## src/rtl/router_pkg.sv

```systemverilog
// Shared definitions for the wormhole router stage.
//   FLIT_SIZE / ADDR_W : flit and node address widths
//   flit_type_e        : flit type field encoding
//   port_e             : output port indices (LOCAL..WEST)
//   TYPE_* / DEST_*    : head flit field positions
//   xy_route()         : dimension-ordered (X then Y) route for a destination
package router_pkg;
  localparam int FLIT_SIZE = 32;
  localparam int ADDR_W    = 4;

  localparam int TYPE_HI = 31;
  localparam int TYPE_LO = 30;
  localparam int DEST_HI = 29;
  localparam int DEST_LO = 26;

  typedef enum logic [1:0] {
    FT_HEAD     = 2'b00,
    FT_BODY     = 2'b01,
    FT_TAIL     = 2'b10,
    FT_HEADTAIL = 2'b11
  } flit_type_e;

  typedef enum logic [2:0] {
    PORT_LOCAL = 3'd0,
    PORT_NORTH = 3'd1,
    PORT_EAST  = 3'd2,
    PORT_SOUTH = 3'd3,
    PORT_WEST  = 3'd4
  } port_e;

  // X is resolved first, then Y; equal coordinates deliver locally.
  function automatic port_e xy_route(input logic [ADDR_W-1:0] dest,
                                     input logic [ADDR_W-1:0] cur);
    logic [ADDR_W/2-1:0] dx, dy, cx, cy;
    dx = dest[ADDR_W-1:ADDR_W/2];
    dy = dest[ADDR_W/2-1:0];
    cx = cur[ADDR_W-1:ADDR_W/2];
    cy = cur[ADDR_W/2-1:0];
    if (dx > cx)      xy_route = PORT_EAST;
    else if (dx < cx) xy_route = PORT_WEST;
    else if (dy > cy) xy_route = PORT_NORTH;
    else if (dy < cy) xy_route = PORT_SOUTH;
    else              xy_route = PORT_LOCAL;
  endfunction
endpackage

```

## src/rtl/router_fifo.sv

```systemverilog
// Synchronous FIFO with occupancy output.
//   clk, rst_n        : clock, async active-low reset
//   wr_en / wr_data   : write request; ignored when full
//   rd_en / rd_data   : pop request; rd_data is the current front (show-ahead)
//   count, full, empty: occupancy status, all from state before the edge
// DEPTH must be a power of two so pointers wrap naturally.
module router_fifo #(
  parameter int WIDTH = 32,
  parameter int DEPTH = 8,
  localparam int AW   = $clog2(DEPTH),
  localparam int CW   = $clog2(DEPTH) + 1
) (
  input  logic             clk,
  input  logic             rst_n,
  input  logic             wr_en,
  input  logic [WIDTH-1:0] wr_data,
  input  logic             rd_en,
  output logic [WIDTH-1:0] rd_data,
  output logic [CW-1:0]    count,
  output logic             full,
  output logic             empty
);
  logic [WIDTH-1:0] mem_q [DEPTH];
  logic [AW-1:0]    wr_ptr_q, wr_ptr_d, rd_ptr_q, rd_ptr_d;
  logic [CW-1:0]    cnt_q, cnt_d;
  logic             wr_ok, rd_ok;

  assign full    = (cnt_q == CW'(DEPTH));
  assign empty   = (cnt_q == '0);
  assign count   = cnt_q;
  assign rd_data = mem_q[rd_ptr_q];

  // Full is judged before the pop, so write+read while full drops the write.
  assign wr_ok = wr_en && !full;
  assign rd_ok = rd_en && !empty;

  always_comb begin
    wr_ptr_d = wr_ptr_q;
    rd_ptr_d = rd_ptr_q;
    cnt_d    = cnt_q;
    if (wr_ok) wr_ptr_d = wr_ptr_q + 1'b1;
    if (rd_ok) rd_ptr_d = rd_ptr_q + 1'b1;
    if (wr_ok && !rd_ok)      cnt_d = cnt_q + 1'b1;
    else if (!wr_ok && rd_ok) cnt_d = cnt_q - 1'b1;
  end

  always_ff @(posedge clk or negedge rst_n) begin
    if (!rst_n) begin
      wr_ptr_q <= '0;
      rd_ptr_q <= '0;
      cnt_q    <= '0;
    end else begin
      wr_ptr_q <= wr_ptr_d;
      rd_ptr_q <= rd_ptr_d;
      cnt_q    <= cnt_d;
    end
  end

  // Storage needs no reset; only pointers define validity.
  always_ff @(posedge clk) begin
    if (wr_ok) mem_q[wr_ptr_q] <= wr_data;
  end
endmodule

```

## src/rtl/noc_router.sv

```systemverilog
// Single-input, five-output wormhole router stage with XY routing.
//   clk, reset_n      : clock, async active-low reset
//   i_flit, i_transmit_req : upstream flit and its valid
//   i_port_addr       : this node's address (X high half, Y low half)
//   o_on_off          : upstream on/off flow control with hysteresis
//   o_flit, o_valid, o_port_sel : registered forwarded flit, one-hot port
//   i_down_on         : per-port downstream readiness
// Define ROUTER_STATS_EN to add o_flits_fwd / o_flits_drop saturating counters.
module noc_router
  import router_pkg::*;
#(
  parameter int FIFO_DEPTH = 8,
  parameter int OFF_THRESH = 6,
  parameter int ON_THRESH  = 4
) (
  input  logic                 clk,
  input  logic                 reset_n,
  input  logic [FLIT_SIZE-1:0] i_flit,
  input  logic [ADDR_W-1:0]    i_port_addr,
  input  logic                 i_transmit_req,
  output logic                 o_on_off,
  output logic [FLIT_SIZE-1:0] o_flit,
  output logic                 o_valid,
  output logic [4:0]           o_port_sel,
  input  logic [4:0]           i_down_on
`ifdef ROUTER_STATS_EN
  ,
  output logic [15:0]          o_flits_fwd,
  output logic [15:0]          o_flits_drop
`endif
);
  localparam int CW = $clog2(FIFO_DEPTH) + 1;
  localparam logic ST_IDLE = 1'b0;
  localparam logic ST_FWD  = 1'b1;

  logic [FLIT_SIZE-1:0] front;
  logic [CW-1:0]        count, occ_nxt;
  logic                 full, empty, push, pop, fwd, discard, drop_in;
  flit_type_e           front_type;
  port_e                route, port_q, port_d;
  logic                 state_q, state_d;
  logic                 on_off_q, on_off_d, valid_q, valid_d;
  logic [FLIT_SIZE-1:0] flit_q, flit_d;
  logic [4:0]           sel_q, sel_d;

  router_fifo #(.WIDTH(FLIT_SIZE), .DEPTH(FIFO_DEPTH)) u_fifo (
    .clk     (clk),
    .rst_n   (reset_n),
    .wr_en   (push),
    .wr_data (i_flit),
    .rd_en   (pop),
    .rd_data (front),
    .count   (count),
    .full    (full),
    .empty   (empty)
  );

  assign push       = i_transmit_req && !full;
  assign drop_in    = i_transmit_req && full;
  assign front_type = flit_type_e'(front[TYPE_HI:TYPE_LO]);

  always_comb begin
    route   = (state_q == ST_FWD) ? port_q
                                  : xy_route(front[DEST_HI:DEST_LO], i_port_addr);
    pop     = 1'b0;
    fwd     = 1'b0;
    discard = 1'b0;
    state_d = state_q;
    port_d  = port_q;
    if (!empty) begin
      if (state_q == ST_IDLE && (front_type == FT_BODY || front_type == FT_TAIL)) begin
        // Orphan body/tail outside a packet: drop without waiting on downstream.
        pop     = 1'b1;
        discard = 1'b1;
      end else if (i_down_on[route]) begin
        pop = 1'b1;
        fwd = 1'b1;
        if (state_q == ST_IDLE) begin
          port_d = route;
          if (front_type == FT_HEAD) state_d = ST_FWD;
        end else if (front_type == FT_TAIL) begin
          state_d = ST_IDLE;
        end
      end
    end
  end

  always_comb begin
    flit_d  = fwd ? front : flit_q;
    sel_d   = fwd ? (5'd1 << route) : sel_q;
    valid_d = fwd;
    // Hysteresis on the occupancy this edge will produce.
    occ_nxt  = count + CW'(push) - CW'(pop);
    on_off_d = on_off_q;
    if (occ_nxt >= CW'(OFF_THRESH))     on_off_d = 1'b0;
    else if (occ_nxt <= CW'(ON_THRESH)) on_off_d = 1'b1;
  end

  always_ff @(posedge clk or negedge reset_n) begin
    if (!reset_n) begin
      state_q  <= ST_IDLE;
      port_q   <= PORT_LOCAL;
      on_off_q <= 1'b1;
      valid_q  <= 1'b0;
      flit_q   <= '0;
      sel_q    <= '0;
    end else begin
      state_q  <= state_d;
      port_q   <= port_d;
      on_off_q <= on_off_d;
      valid_q  <= valid_d;
      flit_q   <= flit_d;
      sel_q    <= sel_d;
    end
  end

  assign o_on_off   = on_off_q;
  assign o_valid    = valid_q;
  assign o_flit     = flit_q;
  assign o_port_sel = sel_q;

`ifdef ROUTER_STATS_EN
  logic [15:0] fwd_cnt_q, fwd_cnt_d, drop_cnt_q, drop_cnt_d;
  logic [16:0] drop_sum;

  always_comb begin
    fwd_cnt_d = fwd_cnt_q;
    if (fwd && fwd_cnt_q != 16'hFFFF) fwd_cnt_d = fwd_cnt_q + 1'b1;
    // An input drop and an IDLE discard can land in the same cycle.
    drop_sum   = {1'b0, drop_cnt_q} + 17'(drop_in) + 17'(discard);
    drop_cnt_d = drop_sum[16] ? 16'hFFFF : drop_sum[15:0];
  end

  always_ff @(posedge clk or negedge reset_n) begin
    if (!reset_n) begin
      fwd_cnt_q  <= '0;
      drop_cnt_q <= '0;
    end else begin
      fwd_cnt_q  <= fwd_cnt_d;
      drop_cnt_q <= drop_cnt_d;
    end
  end

  assign o_flits_fwd  = fwd_cnt_q;
  assign o_flits_drop = drop_cnt_q;
`endif
endmodule

```

## config.mk

```make
export PLATFORM = asap7
export DESIGN_NAME = noc_router
export DESIGN_NICKNAME = d
export VERILOG_FILES = /design/src/rtl/router_pkg.sv /design/src/rtl/router_fifo.sv /design/src/rtl/noc_router.sv
export SDC_FILE = /design/constraint.sdc
export NUM_CORES = 1
export LEC_CHECK = 0
export ABC_AREA = 0
export BUFFER_PORTS_ARGS = -buffer_cell BUFx2_ASAP7_75t_R
export CORE_MARGIN = 1
export CORE_UTILIZATION = 23
export CORNER = TC
export CTS_CLUSTER_DIAMETER = 10
export DETAILED_ROUTE_END_ITERATION = 8
export GPL_TIMING_DRIVEN = 1
export PLACE_DENSITY = 0.35
export SLEW_MARGIN = 0
export SYNTH_ARGS = -nofsm -noshare
export SYNTH_HDL_FRONTEND = slang
export SYNTH_SLANG_ARGS = --single-unit
```

## constraint.sdc

```tcl
# times in ps, capacitances in fF
create_clock -name clk -period 1550 [get_ports clk]
set_input_delay 387.5 -clock clk [delete_from_list [all_inputs] [get_ports clk]]
set_output_delay 387.5 -clock clk [all_outputs]
set_load 10 [all_outputs]
```

==> Word-level counts from Yosys, hierarchy flattened <==
Memory sizes are Yosys's and may differ from the RTL's.
Cells that the tools add are included.
{ "totals": {"output_inout_bits": 39, "mem_count": 1, "input_bits": 44, "reg_bits": 53, "ram_bits": 256, "elab_cells": 68} }
{ "op_classes": {"eq_ne": 3, "bitwise_logic": 3, "shift": 1, "addsub": 6, "order_cmp": 7, "mux": 21, "reduce_logical": 17} }
{ "memory_table": {"columns": ["name", "depth", "word_bits", "read_ports", "rd_ports_with_merged_regs", "wr", "line", "source"], "rows": [
  ["u_fifo.mem_q", 8, 32, 1, 0, 1, "router_fifo.sv:23", "logic [WIDTH-1:0] mem_q [DEPTH];"]
]} }
{ "op_table": {"columns": ["cell", "count"], "rows": [
  ["$mux 1", 13],
  ["$mux 3", 3],
  ["$mux 4", 2],
  ["$add 3x1->3 const B", 2],
  ["$logic_and 1x1->1", 6],
  ["$shl 1x3->5 const A", 1],
  ["$add 4x1->4", 1],
  ["$add 4x1->4 const B", 1],
  ["$eq 4x4->1 const B", 1],
  ["$ge 4x3->1 const B", 1],
  ["$gt 2x2->1", 2],
  ["$le 4x3->1 const B", 1],
  ["$logic_not 1->1", 4],
  ["$logic_not 4->1", 1],
  ["$lt 2x2->1", 2],
  ["$lt 3x4->1 const B", 1],
  ["$mux 2", 2],
  ["$reduce_and 4->1", 1],
  ["$reduce_bool 2->1", 2],
  ["$sub 4x1->4", 1],
  ["$sub 4x1->4 const B", 1],
  ["$bmux 1 s3", 1],
  ["$not 1->1", 3],
  ["$reduce_and 3->1", 1],
  ["other kinds (4)", 4]
]} }

==> Logic depth before layout (Yosys ltp) <==
Gate-level depths: netlist of the first run.
An unclocked memory read counts as a cell.
{ "depth": {"depth_word": 16, "ltp_mapped": 19, "mapped_depth_nobuf": 17} }

==> Cells and area by module <==
A second synthesis of the first run with hierarchy kept.
{ "unflattened": {"cells_unflattened": 1687, "hier_area_um2": 217.329} }
{ "modules_own_cells": {"columns": ["module", "cells_per_inst", "seq_area_each_um2", "area_per_inst_um2", "instances"], "rows": [
  ["router_fifo", 1421, 78.440, 180.165, 1],
  ["noc_router", 266, 16.300, 37.164, 1]
]} }

==> Worst setup path after synthesis of the first run <==
Ideal clock, no wire load.
{ "synth_timing": {"kind": "input-to-reg", "start": "input port i_port_addr[3]", "end": "register on_off_q (netlist: o_on_off)", "t_arrival_ps": 792.4, "slack_ps": 735.4, "setup_ps": 22.2, "required_ps": 1527.8, "stages": 15, "n_path_buf": 0, "cell_sequence": "INVx1 -> AO21x1 -> AND5x1 -> NAND2x1 -> AO221x1 -> AO32x1 -> OR3x1 -> AO21x1 -> FAx1 -> XNOR2x2 -> XNOR2x2 -> INVx1 -> AND3x1 -> NAND3x1 -> AND4x1"} }
{ "synth_via": {"elab_chain_len": 12} }
{ "synth_rtl": {"columns": ["element", "line", "source"], "rows": [
  ["from (decl)", "noc_router.sv:19", "input logic [ADDR_W-1:0] i_port_addr,"],
  ["$lt 2x2->1", "router_pkg.sv:40", "else if (dx < cx) xy_route = PORT_WEST;"],
  ["$mux 3", "router_pkg.sv:40", null],
  ["$mux 3 *", "router_pkg.sv:39", "if (dx > cx) xy_route = PORT_EAST;"],
  ["$mux 3 *", "noc_router.sv:63", "route = (state_q == ST_FWD) ? port_q"],
  ["$bmux 1 s3 *", "noc_router.sv:75", "end else if (i_down_on[route]) begin"],
  ["$mux 1 (not written as such) *", "noc_router.sv:75", null],
  ["$mux 1 *", "noc_router.sv:75", null],
  ["$mux 1 *", "noc_router.sv:71", "if (state_q == ST_IDLE && (front_type == FT_BODY || front_type == FT_TAIL)) begin"],
  ["$mux 1 *", "noc_router.sv:70", "if (!empty) begin"],
  ["$sub 4x1->4 *", "noc_router.sv:93", "occ_nxt = count + CW'(push) - CW'(pop);"],
  ["$ge 4x3->1 or $le 4x3->1 (tied branches)", "noc_router.sv:95, noc_router.sv:96", null],
  ["$mux 1 or $reduce_bool 2->1 (tied branches)", null, null],
  ["to (signal assigned)", "noc_router.sv:110", "on_off_q <= on_off_d;"],
  ["to (decl)", "noc_router.sv:42", "logic on_off_q, on_off_d, valid_q, valid_d;"]
]} }
Every way passes the cells marked *; elsewhere a longest branch is shown, timed or not. The select of a mux whose other input is x is not followed.
A chain may end at the register's enable or synchronous reset.

==> Worst setup path after layout of the first run <==
{ "layout_timing": {"start": "register u_fifo.rd_ptr_q[0]", "end": "register sel_q[3] (netlist: o_port_sel[3])"} }
{ "layout_via": {"elab_chain_len": 12} }
{ "layout_rtl": {"columns": ["element", "line", "source"], "rows": [
  ["from (decl)", "router_fifo.sv:24", "logic [AW-1:0] wr_ptr_q, wr_ptr_d, rd_ptr_q, rd_ptr_d;"],
  ["from (signal assigned)", "router_fifo.sv:54", "rd_ptr_q <= rd_ptr_d;"],
  ["$mem_v2 8x32 *", null, null],
  ["$lt 2x2->1", "router_pkg.sv:42", "else if (dy < cy) xy_route = PORT_SOUTH;"],
  ["$mux 2", "router_pkg.sv:42", null],
  ["$mux 2", "router_pkg.sv:41", "else if (dy > cy) xy_route = PORT_NORTH;"],
  ["$mux 3", "router_pkg.sv:40", null],
  ["$mux 3", "router_pkg.sv:39", null],
  ["$mux 3", "noc_router.sv:63", null],
  ["$bmux 1 s3", "noc_router.sv:75", null],
  ["$mux 1 (not written as such)", "noc_router.sv:75", null],
  ["$mux 1", "noc_router.sv:75", null],
  ["$mux 1", "noc_router.sv:71", null],
  ["$mux 1", "noc_router.sv:70", null],
  ["to (signal assigned)", "noc_router.sv:113", "sel_q <= sel_d;"],
  ["to (decl)", "noc_router.sv:44", "logic [4:0] sel_q, sel_d;"]
]} }
Marked as above.

==> qor.yml, run 1 <==
synth_common_cells: "AO21x1, NOR2x1, DFFHQNx1, INVx1, NAND2x1"
start_util_pct: 23.2
crit_slowest_cell: "OR3x1"
ir_drop_uv: 1160
worst_setup_path_end_kind: "flip-flop"
drcViolationCount: 0
viasPerCell: 6.83
hold_path_class: "flip-flop to flip-flop"
drtPass1Iterations: 4
crit_type: "flip-flop to flip-flop"
drv_slew: 0
crit_chain: "BUFx6f, INVx2, BUFx3, AO211x2, OA211x2, OR2x2, AO221x1, OAI21x1, OR4x1, OA31x2, OR3x1, BUFx3, INVx8, AND4x1, AO21x1"
die-area_um2: 1040
fill_cells: 4033
fin_crit_sh_pct: 55.5
numPortBuffers: 82
grt_overflow_total: 0
diodes: 0
ys_warn_count: 1
fin_setup_tns_ps: 0
pin_count: 83
synth.avg_cell_area_um2: 0.128
tightestPinTransition_ps: 255
cts_setup_buffers: 0
netlist.area_leader.share_pct: 35.6
yosysSeqAreaShare_pct: 45.2
cts_made_buffers: 28
timing.slew.headroom_pct: 20.2
gr-usage-all-layers_pct: 5.92
ys_types: 38
timing.rr.end: "o_port_sel[3]$_DFFE_PN0P_"
min_path_cells: 1
ys_top_cells_by_area: "DFFHQNx1, AO21x1, NOR2x1, DFFASRHQNx1, OA211x2"
dp_hpwl_mm: 3.03
clock_path_buffers: 3
finClkSkew_ps: 10.7
power.density_nw_per_um2: 4710
grt_pass1_vias: 12300
die_w_um: 32.2
fmax_mhz: 1160
pre_cts_ws_ps: 643
drt_iter0_drc: 244
netlist_area_um2: 210
grt_pass1_wl_mm: 7.57
highest_layer: "M5"
core-area_um2: 903
ctsResizeCount: 0
crit_path_max_fanout: 75
arrival_ps: 941
cpMostUsedCell: "BUFx3"
die_h_um: 32.2
dr_wl_m4_um: 301
yosysTopAreaCell: "DFFHQNx1"
rrSetupSlack_ps: 690
rsz0062_at_grt: "false"
cts_root_buf: "BUFx8"
syn_to_final_growth_pct: 11.3
r2r_start: "u_fifo.rd_ptr_q[0]$_DFFE_PN0P_"
m2_length_mm: 2.39
grt_max_degree: 87
rows: 111
routedWlPerCell_um: 2.60
fin_ws_ps: 690
insertion_delay_ps: 103
final_area_um2: 233
synth_cells: 1637
synth.ff_latch_count: 309
routed_wl_mm: 5.22
cts_hold_buf: 0
holdPathEnd: "port_q[0]$_DFFE_PN0P_"
m3_length_mm: 2.39
cts_tree: "done"
final-hold-violation-count: 0
setup_violations: 0
synthFlopType: "DFFHQNx1"
ys_async_sr_fraction_pct: 17.2
nets: 1755
vias: 13700
holdCritStartpoint: "port_q[0]$_DFFE_PN0P_"
worst_setup_path_start_kind: "flip-flop"
drive_gt1_share_pct: 21.3
clock_sinks: 309
cellLeakagePower_uw: 0.192
clk_pin_slew_ps: 15
status: "finished, final reports clean"
finalCriticalPeriod_ps: 860
ant_nets: 0
cpPeakStageDelay_ps: 94
worstRegToRegCells: 15
maxCapViolCount: 0
yosysMostFrequentCell: "AO21x1"
cp.required_ps: 1630
detailed_place.area_um2: 219
crit_start: "u_fifo.rd_ptr_q[0]$_DFFE_PN0P_"
cts_max_level: 1
final_core_util_pct: 25.8
routabilityCongestion: 0.521
[cell type report]
cell class	instances	area, µm²	area share, %
tap	278	8.11	3.47
inverter	177	7.87	3.37
timing repair buffer	103	7.93	3.40
tie	53	2.32	0.994
sequential	309	94.7	40.6
multi-input combinational	1036	98.0	42.0
clock buffer	39	10.9	4.69
clock inverter	13	3.40	1.46
[worst max-delay path by stage]
stage / to / slack (ps) / depth (start not counted)
after floorplan: o_on_off$_DFFE_PN1P_ / 735 / 15
after CTS: o_port_sel[3]$_DFFE_PN0P_ / 691 / 15
final: o_port_sel[3]$_DFFE_PN0P_ / 690 / 15
after global routing: o_port_sel[2]$_DFFE_PN0P_ / 640 / 15
after global placement: o_flit[3]$_DFFE_PN0P_ / 643 / 12
after detailed placement: o_port_sel[3]$_DFFE_PN0P_ / 643 / 12
[layout by cell type (no fill, tap or decap), drive strengths merged, types with 25 or more instances in the layout]
master,instances
DFFHQN,256
DFFASRHQN,53
AO21,311
AND2,25
NOR2,261
AND3,36
NAND2,127
BUF,142
INV,182
TIEHI,53
OA211,114
OR3,74
[state kept, by name, summed over array words and instances (netlist names)]
register,count
u_fifo.count,4
o_valid,1
state_q,1
o_on_off,1
u_fifo.rd_ptr_q,3
u_fifo.wr_ptr_q,3
port_q,3
o_flit,32
o_port_sel,5
u_fifo.mem_q,256
[where the power goes]
group / internal [µW] / total, µW / switching (µW)
combinational: 186 / 331 / 145
sequential: 419 / 500 / 80.3
clock: 156 / 268 / 112
total: 762 / 1100 / 337
[kinds of logic (layout without fill, tap and decap cells)]
logic type,after synthesis,in the layout,share of synthesized area (%)
XOR/XNOR,9,9,0.688
AO/OA/AOI/OAI,473,473,22.5
adder cells (fa/ha/maj),4,4,0.355
AND/OR/NAND/NOR,550,550,23.2
other,1,53,0.0209
flip-flops,309,309,45.2
buffers and inverters,291,332,8.05
[worst max-delay path, delay by kind of cell (launching register included)]
family	cells	cell delay, ps
buffers and inverters	5	300
AOI/OAI and AO/OA	6	203
and+or+nand+nor	4	203
DFF	1	60
[metal layers]
metal,up-vias,GRT usage (%)
M4,86,1.56
M3,413,11.5
M1,5488,-
M5,0,1.11
M7,-,0
M2,7733,14.7
M6,0,0
[per-stage QoR]
| step | std cells | hold slack (ps) | total power [µW] |
|---|---|---|---|
| 6_report | 2008 | 56.2 | 1100 |
| 5_1_grt | 2008 | 57.7 | 1140 |
| 4_1_cts | 2008 | 57.4 | 1110 |
| 3_5_place_dp | 1956 | 57.8 | 839 |
| 3_3_place_gp | 1956 | 55.8 | 838 |
| 2_1_floorplan | 1689 | 53.5 | 806 |
No activity file was read; power rests on OpenSTA's default activity.
==> run 2, diff against run 1 <==
Settings changed: ABC_AREA 0 to 1, PLACE_DENSITY 0.35 to 0.37.
Clock period 1550 ps to 750 ps, I/O delays scaled along.
==> qor.yml, run 2 <==
final_area_um2: 229  # was 233 µm²
ir_drop_uv: 4140  # was 1160 µV
dp_hpwl_mm: 3.01  # was 3.03 mm
nets: 1672  # was 1755
m2_length_mm: 2.47  # was 2.39 mm
synth_cells: 1545  # was 1637
gr-usage-all-layers_pct: 6.06  # was 5.92%
cts_max_level: 1  # unchanged
drive_gt1_share_pct: 15.0  # was 21.3%
setup_violations: 0  # unchanged
synth.ff_latch_count: 309  # unchanged
diodes: 0  # unchanged
final_common_cell: "AO21x1"  # unchanged
routedWlPerCell_um: 2.73  # was 2.60 µm
cts_root_buf: "BUFx8"  # unchanged
largest_reg_flops: 256  # unchanged
clock_sinks: 309  # unchanged
ys_top_cells_by_area: "DFFHQNx1, AO21x1, NOR2x1, DFFASRHQNx1, OA22x2"  # was DFFHQNx1, AO21x1, NOR2x1, DFFASRHQNx1, OA211x2
routed_wl_mm: 5.25  # was 5.22 mm
drv_slew: 0  # unchanged
die_w_um: 32.0  # was 32.2 µm
fin_crit_sh_pct: 89.0  # was 55.5%
grt_overflow_total: 0  # unchanged
ys_types: 37  # was 38
vias: 13200  # was 13.7k
netlist.area_leader.share_pct: 36.2  # was 35.6%
start_util_pct: 23.2  # about the same
rsz0062_at_grt: "false"  # unchanged
m3_length_mm: 2.37  # was 2.39 mm
drt_iter0_drc: 267  # was 244
clk_pin_slew_ps: 16  # was 15 ps
tightestPinTransition_ps: 193  # was 255 ps
cts_hold_buf: 0  # unchanged
grt_pass1_vias: 12200  # was 12.3k
synth.avg_cell_area_um2: 0.134  # was 0.128 µm²
crit_path_max_fanout: 69  # was 75
finClkSkew_ps: 10.1  # was 10.7 ps
fill_cells: 3949  # was 4033
cp.required_ps: 826  # was 1630 ps
highest_layer: "M5"  # unchanged
rows: 110  # was 111
pre_cts_ws_ps: 83.5  # was 643 ps
multi_input_area_um2: 98.1  # was 98.0 µm²
yosysTopAreaCell: "DFFHQNx1"  # unchanged
pin_count: 83  # unchanged
crit_slowest_cell: "DFFASRHQNx1"  # was OR3x1
power.density_nw_per_um2: 14000  # was 4710 nW/µm²
final-hold-violation-count: 0  # unchanged
die-area_um2: 1020  # was 1040 µm²
cpMostUsedCell: "AOI21x1"  # was BUFx3
fmax_mhz: 1500  # was 1160 MHz
routabilityCongestion: 0.526  # was 0.521
crit_chain: "BUFx10, NOR2x1, AOI21x1, NAND2x1, NOR2x1, OAI21x1, NAND2x1, AO21x1, INVx1, AOI21x1, AND3x1, AOI21x1, AOI21x1, NOR2x1, INVx2, FAx1, INVx1, FAx1, OA21x2, AO21x2, XOR2x1"  # was BUFx6f, INVx2, BUFx3, AO211x2, OA211x2, OR2x2, AO221x1, OAI21x1, OR4x1, OA31x2, OR3x1, BUFx3, INVx8, AND4x1, AO21x1
clock_path_buffers: 3  # unchanged
worst_setup_path_end_kind: "flip-flop"  # unchanged
drtPass1Iterations: 4  # unchanged
core-area_um2: 889  # was 903 µm²
ys_async_sr_fraction_pct: 17.2  # unchanged
hold_path_class: "flip-flop to flip-flop"  # unchanged
regMostFlops: "u_fifo.mem_q"  # unchanged
maxCapViolCount: 0  # unchanged
synth_common_cells: "AO21x1, NOR2x1, DFFHQNx1, INVx1, BUFx2"  # was AO21x1, NOR2x1, DFFHQNx1, INVx1, NAND2x1
viasPerCell: 6.90  # was 6.83
fin_ws_ps: 82.4  # was 690 ps
dr_wl_m4_um: 288  # was 301 µm
synthFlopType: "DFFHQNx1"  # unchanged
cellLeakagePower_uw: 0.170  # was 0.192 µW
cts_made_buffers: 25  # was 28
report.power.total_uw: 3220  # was 1100 µW
yosysSeqAreaShare_pct: 45.9  # was 45.2%
insertion_delay_ps: 96  # was 103 ps
netlist_area_um2: 206  # was 210 µm²
cpPeakStageDelay_ps: 76  # was 94 ps
finalCriticalPeriod_ps: 668  # was 860 ps
ant_nets: 0  # unchanged
crit_type: "flip-flop to flip-flop"  # unchanged
cts_setup_buffers: 0  # unchanged
syn_to_final_growth_pct: 11.1  # was 11.3%
ctsResizeCount: 0  # unchanged
mostFrequentLayoutCells: "AO21x1, NOR2x1, DFFHQNx1"  # unchanged
detailed_place.area_um2: 217  # was 219 µm²
ys_warn_count: 1  # unchanged
yosysMostFrequentCell: "AO21x1"  # unchanged
grt_max_degree: 70  # was 87
grt_pass1_wl_mm: 7.68  # was 7.57 mm
worst_setup_path_start_kind: "flip-flop"  # unchanged
die_h_um: 32.0  # was 32.2 µm
status: "finished, final reports clean"  # unchanged
regArea_um2: 94.7  # unchanged
arrival_ps: 743  # was 941 ps
drcViolationCount: 0  # unchanged
fin_setup_tns_ps: 0  # unchanged
timing.slew.headroom_pct: 39.8  # was 20.2%
numPortBuffers: 82  # unchanged
cts_tree: "done"  # unchanged
-- run 2: final cells by class --
class	count	share of cell area, %
Sequential cell	309	41.3
Timing Repair Buffer	107	3.84
Multi-Input combinational cell	1021	42.8
Tie cell	53	1.01
Clock inverter	15	1.56
Inverter	108	2.14
Tap cell	276	3.51
Clock buffer	30	3.84
-- run 2: where the power goes --
group          internal, µW  switching [µW]  total, µW
registers               952             180       1130
clock network           267             223        490
logic                   695             899       1590
-- run 2: layer usage --
metal,up-vias,global-route usage [%]
M7,-,0
M6,0,0
M5,0,1.11
M4,85,1.46
M3,403,11.6
M2,7494,15.4
M1,5252,-
-- run 2: worst paths after layout --
path	from	slack [ps]	to	cells after the start
max	u_fifo.rd_ptr_q[0]$_DFFE_PN0P_	82	u_fifo.count[3]$_DFFE_PN0P_	21
min	o_flit[1]$_DFFE_PN0P_	56	o_flit[1]$_DFFE_PN0P_	1
max reg2reg	u_fifo.rd_ptr_q[0]$_DFFE_PN0P_	82	u_fifo.count[3]$_DFFE_PN0P_	21
min reg2reg	o_flit[1]$_DFFE_PN0P_	56	o_flit[1]$_DFFE_PN0P_	1
max in group asynchronous	reset_n	510	o_on_off$_DFFE_PN1P_	2
min in group asynchronous	reset_n	97	o_port_sel[1]$_DFFE_PN0P_	1
-- run 2: cells by family (layout without fill, tap and decap cells) --
family	count (synthesis)	in the layout	share of synthesized area (%)
AO/OA/AOI/OAI	618	618	29.1
XOR/XNOR	10	10	0.784
adder cells (fa/ha/maj)	3	3	0.297
buffers and inverters	214	260	6.56
flip-flops	309	309	45.9
other	1	53	0.0212
AND/OR/NAND/NOR	390	390	17.4
-- run 2: through the flow --
stage | hold WS [ps] | util, % | instances
floorplan | 54.8 | - | 1597
global placement | 56.7 | 24.4 | 1874
detailed placement | 57.0 | 24.4 | 1874
CTS | 56.6 | 25.8 | 1919
global route | 57.9 | 25.8 | 1919
finish | 56.2 | 25.8 | 1919
-- run 2: critical path: cells and delay by family (launching register included) --
kind	cells	cell delay [ps]
flops	1	76
simple gates	6	178
fa+ha+maj	2	43
compound gates	8	212
xor+xnor	1	12
buf+inv	4	102
==> run 3, diff against run 2 <==
Settings changed: MAX_ROUTING_LAYER set to M5, SLEW_MARGIN 0 to not set.
==> qor.yml, run 3 (synthesis gave the netlist of run 2 again) <==
insertion_delay_ps: 101  # was 96 ps
crit_slowest_cell: "DFFASRHQNx1"  # unchanged
cts_hold_buf: 0  # unchanged
drv_slew: 0  # unchanged
cts_tree: "done"  # unchanged
largest_reg_flops: 256  # unchanged
gr-usage-all-layers_pct: 7.82  # was 6.06%
core-area_um2: 889  # unchanged
final-hold-violation-count: 0  # unchanged
fin_crit_sh_pct: 90.9  # was 89.0%
drive_gt1_share_pct: 15.1  # was 15.0%
status: "finished, final reports clean"  # unchanged
clock_sinks: 309  # unchanged
maxCapViolCount: 0  # unchanged
grt_pass1_vias: 12000  # was 12.2k
crit_type: "flip-flop to flip-flop"  # unchanged
pin_count: 83  # unchanged
routedWlPerCell_um: 2.72  # was 2.73 µm
critical-path-top-delay-family: "compound AO/OA/AOI/OAI gates"  # unchanged
die-area_um2: 1020  # unchanged
grt_max_degree: 70  # unchanged
dp_hpwl_mm: 2.98  # was 3.01 mm
grt_overflow_total: 0  # unchanged
drt_iter0_drc: 296  # was 267
routabilityCongestion: 0.554  # was 0.526
drtPass1Iterations: 4  # unchanged
die_h_um: 32.0  # unchanged
die_w_um: 32.0  # unchanged
start_util_pct: 23.2  # unchanged
rows: 110  # unchanged
cts_setup_buffers: 0  # unchanged
nets: 1672  # unchanged
cp.required_ps: 828  # was 826 ps
crit_path_max_fanout: 69  # unchanged
clock_path_buffers: 3  # unchanged
power.density_nw_per_um2: 14100  # was 14000 nW/µm²
cpPeakStageDelay_ps: 76  # about the same
ctsResizeCount: 0  # unchanged
crit_chain: "BUFx10, NOR2x1, AOI21x1, NAND2x1, NOR2x1, OAI21x1, NAND2x1, NAND3x1, OAI21x1, NOR2x1, OAI21x1, NAND2x1, AOI21x1, AOI21x1, NOR2x1, INVx2, FAx1, INVx1, FAx1, OA21x2, AO21x2, XOR2x1"  # was BUFx10, NOR2x1, AOI21x1, NAND2x1, NOR2x1, OAI21x1, NAND2x1, AO21x1, INVx1, AOI21x1, AND3x1, AOI21x1, AOI21x1, NOR2x1, INVx2, FAx1, INVx1, FAx1, OA21x2, AO21x2, XOR2x1
cts_max_level: 1  # unchanged
cts_made_buffers: 26  # was 25
rsz0062_at_grt: "false"  # unchanged
cts_root_buf: "BUFx8"  # unchanged
regMostFlops: "u_fifo.mem_q"  # unchanged
fin_setup_tns_ps: 0  # unchanged
fmax_mhz: 1470  # was 1500 MHz
clk_pin_slew_ps: 17  # was 16 ps
drcViolationCount: 0  # unchanged
diodes: 0  # unchanged
setup_violations: 0  # unchanged
timing.slew.headroom_pct: 40.9  # was 39.8%
mostFrequentLayoutCells: "AO21x1, NOR2x1, DFFHQNx1"  # unchanged
worst_setup_path_end_kind: "flip-flop"  # unchanged
crit_buf_inv: 3  # was 4
ant_nets: 0  # unchanged
routed_wl_mm: 5.22  # was 5.25 mm
grt_pass1_wl_mm: 7.61  # was 7.68 mm
numPortBuffers: 82  # unchanged
cellLeakagePower_uw: 0.170  # about the same
hold_path_class: "flip-flop to flip-flop"  # unchanged
final_common_cell: "AO21x1"  # unchanged
worst_setup_path_start_kind: "flip-flop"  # unchanged
arrival_ps: 760  # was 743 ps
viasPerCell: 6.97  # was 6.90
finalCriticalPeriod_ps: 682  # was 668 ps
finClkSkew_ps: 10.7  # was 10.1 ps
whs_ps: 56.0  # was 56.2 ps
cpMostUsedCell: "NOR2x1"  # was AOI21x1
syn_to_final_growth_pct: 11.2  # was 11.1%
tightestPinTransition_ps: 189  # was 193 ps
vias: 13400  # was 13.2k
ir_drop_uv: 6810  # was 4140 µV
## run 3: final cells by class
type	instances	area (µm²)
Clock buffer	32	9.43
Clock inverter	16	3.30
Fill cell	3868	659
Inverter	108	4.90
Multi-Input combinational cell	1021	98.1
Sequential cell	309	94.7
Tap cell	276	8.05
Tie cell	53	2.32
Timing Repair Buffer	106	8.66
## run 3: final timing paths
check                                              endpoint                            from  cells after the start  slack [ps]
worst min-delay path                 o_flit[14]$_DFFE_PN0P_          o_flit[14]$_DFFE_PN0P_                      1          56
max in group asynchronous              o_on_off$_DFFE_PN1P_                         reset_n                      2         507
worst max register to register  u_fifo.count[3]$_DFFE_PN0P_  u_fifo.rd_ptr_q[0]$_DFFE_PN0P_                     22          68
min in group asynchronous         o_port_sel[4]$_DFFE_PN0P_                         reset_n                      1          94
worst max-delay path            u_fifo.count[3]$_DFFE_PN0P_  u_fifo.rd_ptr_q[0]$_DFFE_PN0P_                     22          68
worst min register to register       o_flit[14]$_DFFE_PN0P_          o_flit[14]$_DFFE_PN0P_                      1          56
## run 3: metal layers
| metal | global-route usage [%] | wire, µm |
|---|---|---|
| M5 | 1.09 | 111 |
| M2 | 15.4 | 2470 |
| M3 | 11.4 | 2340 |
| M6 | - | 0 |
| M4 | 1.49 | 293 |
| M7 | - | 0 |
## run 3: metrics by stage
stage,instance area (µm²),utilization (%),setup slack (ps),cells,total power [µW]
after floorplan,209,-,161,1597,2560
final,229,25.8,68.5,1921,3230
after global routing,229,25.8,30.6,1921,3370
after global placement,217,24.4,87.1,1873,2750
after CTS,229,25.8,77.0,1921,3270
after detailed placement,217,24.4,77.3,1873,2760
## run 3: report_power, final
group	internal, µW	switching (µW)
Combinational	694	899
Sequential	953	179
Clock	284	223
## run 3: worst reg2reg max path, stage delays in order (launching register included)
cell and delay, ps:
DFFASRHQNx1 76, BUFx10 49, NOR2x1 91, AOI21x1 31, NAND2x1 15, NOR2x1 14
OAI21x1 14, NAND2x1 21, NAND3x1 15, OAI21x1 34, NOR2x1 23, OAI21x1 23
NAND2x1 13, AOI21x1 23, AOI21x1 39, NOR2x1 25, INVx2 18, FAx1 24
INVx1 19, FAx1 28, OA21x2 28, AO21x2 18, XOR2x1 20
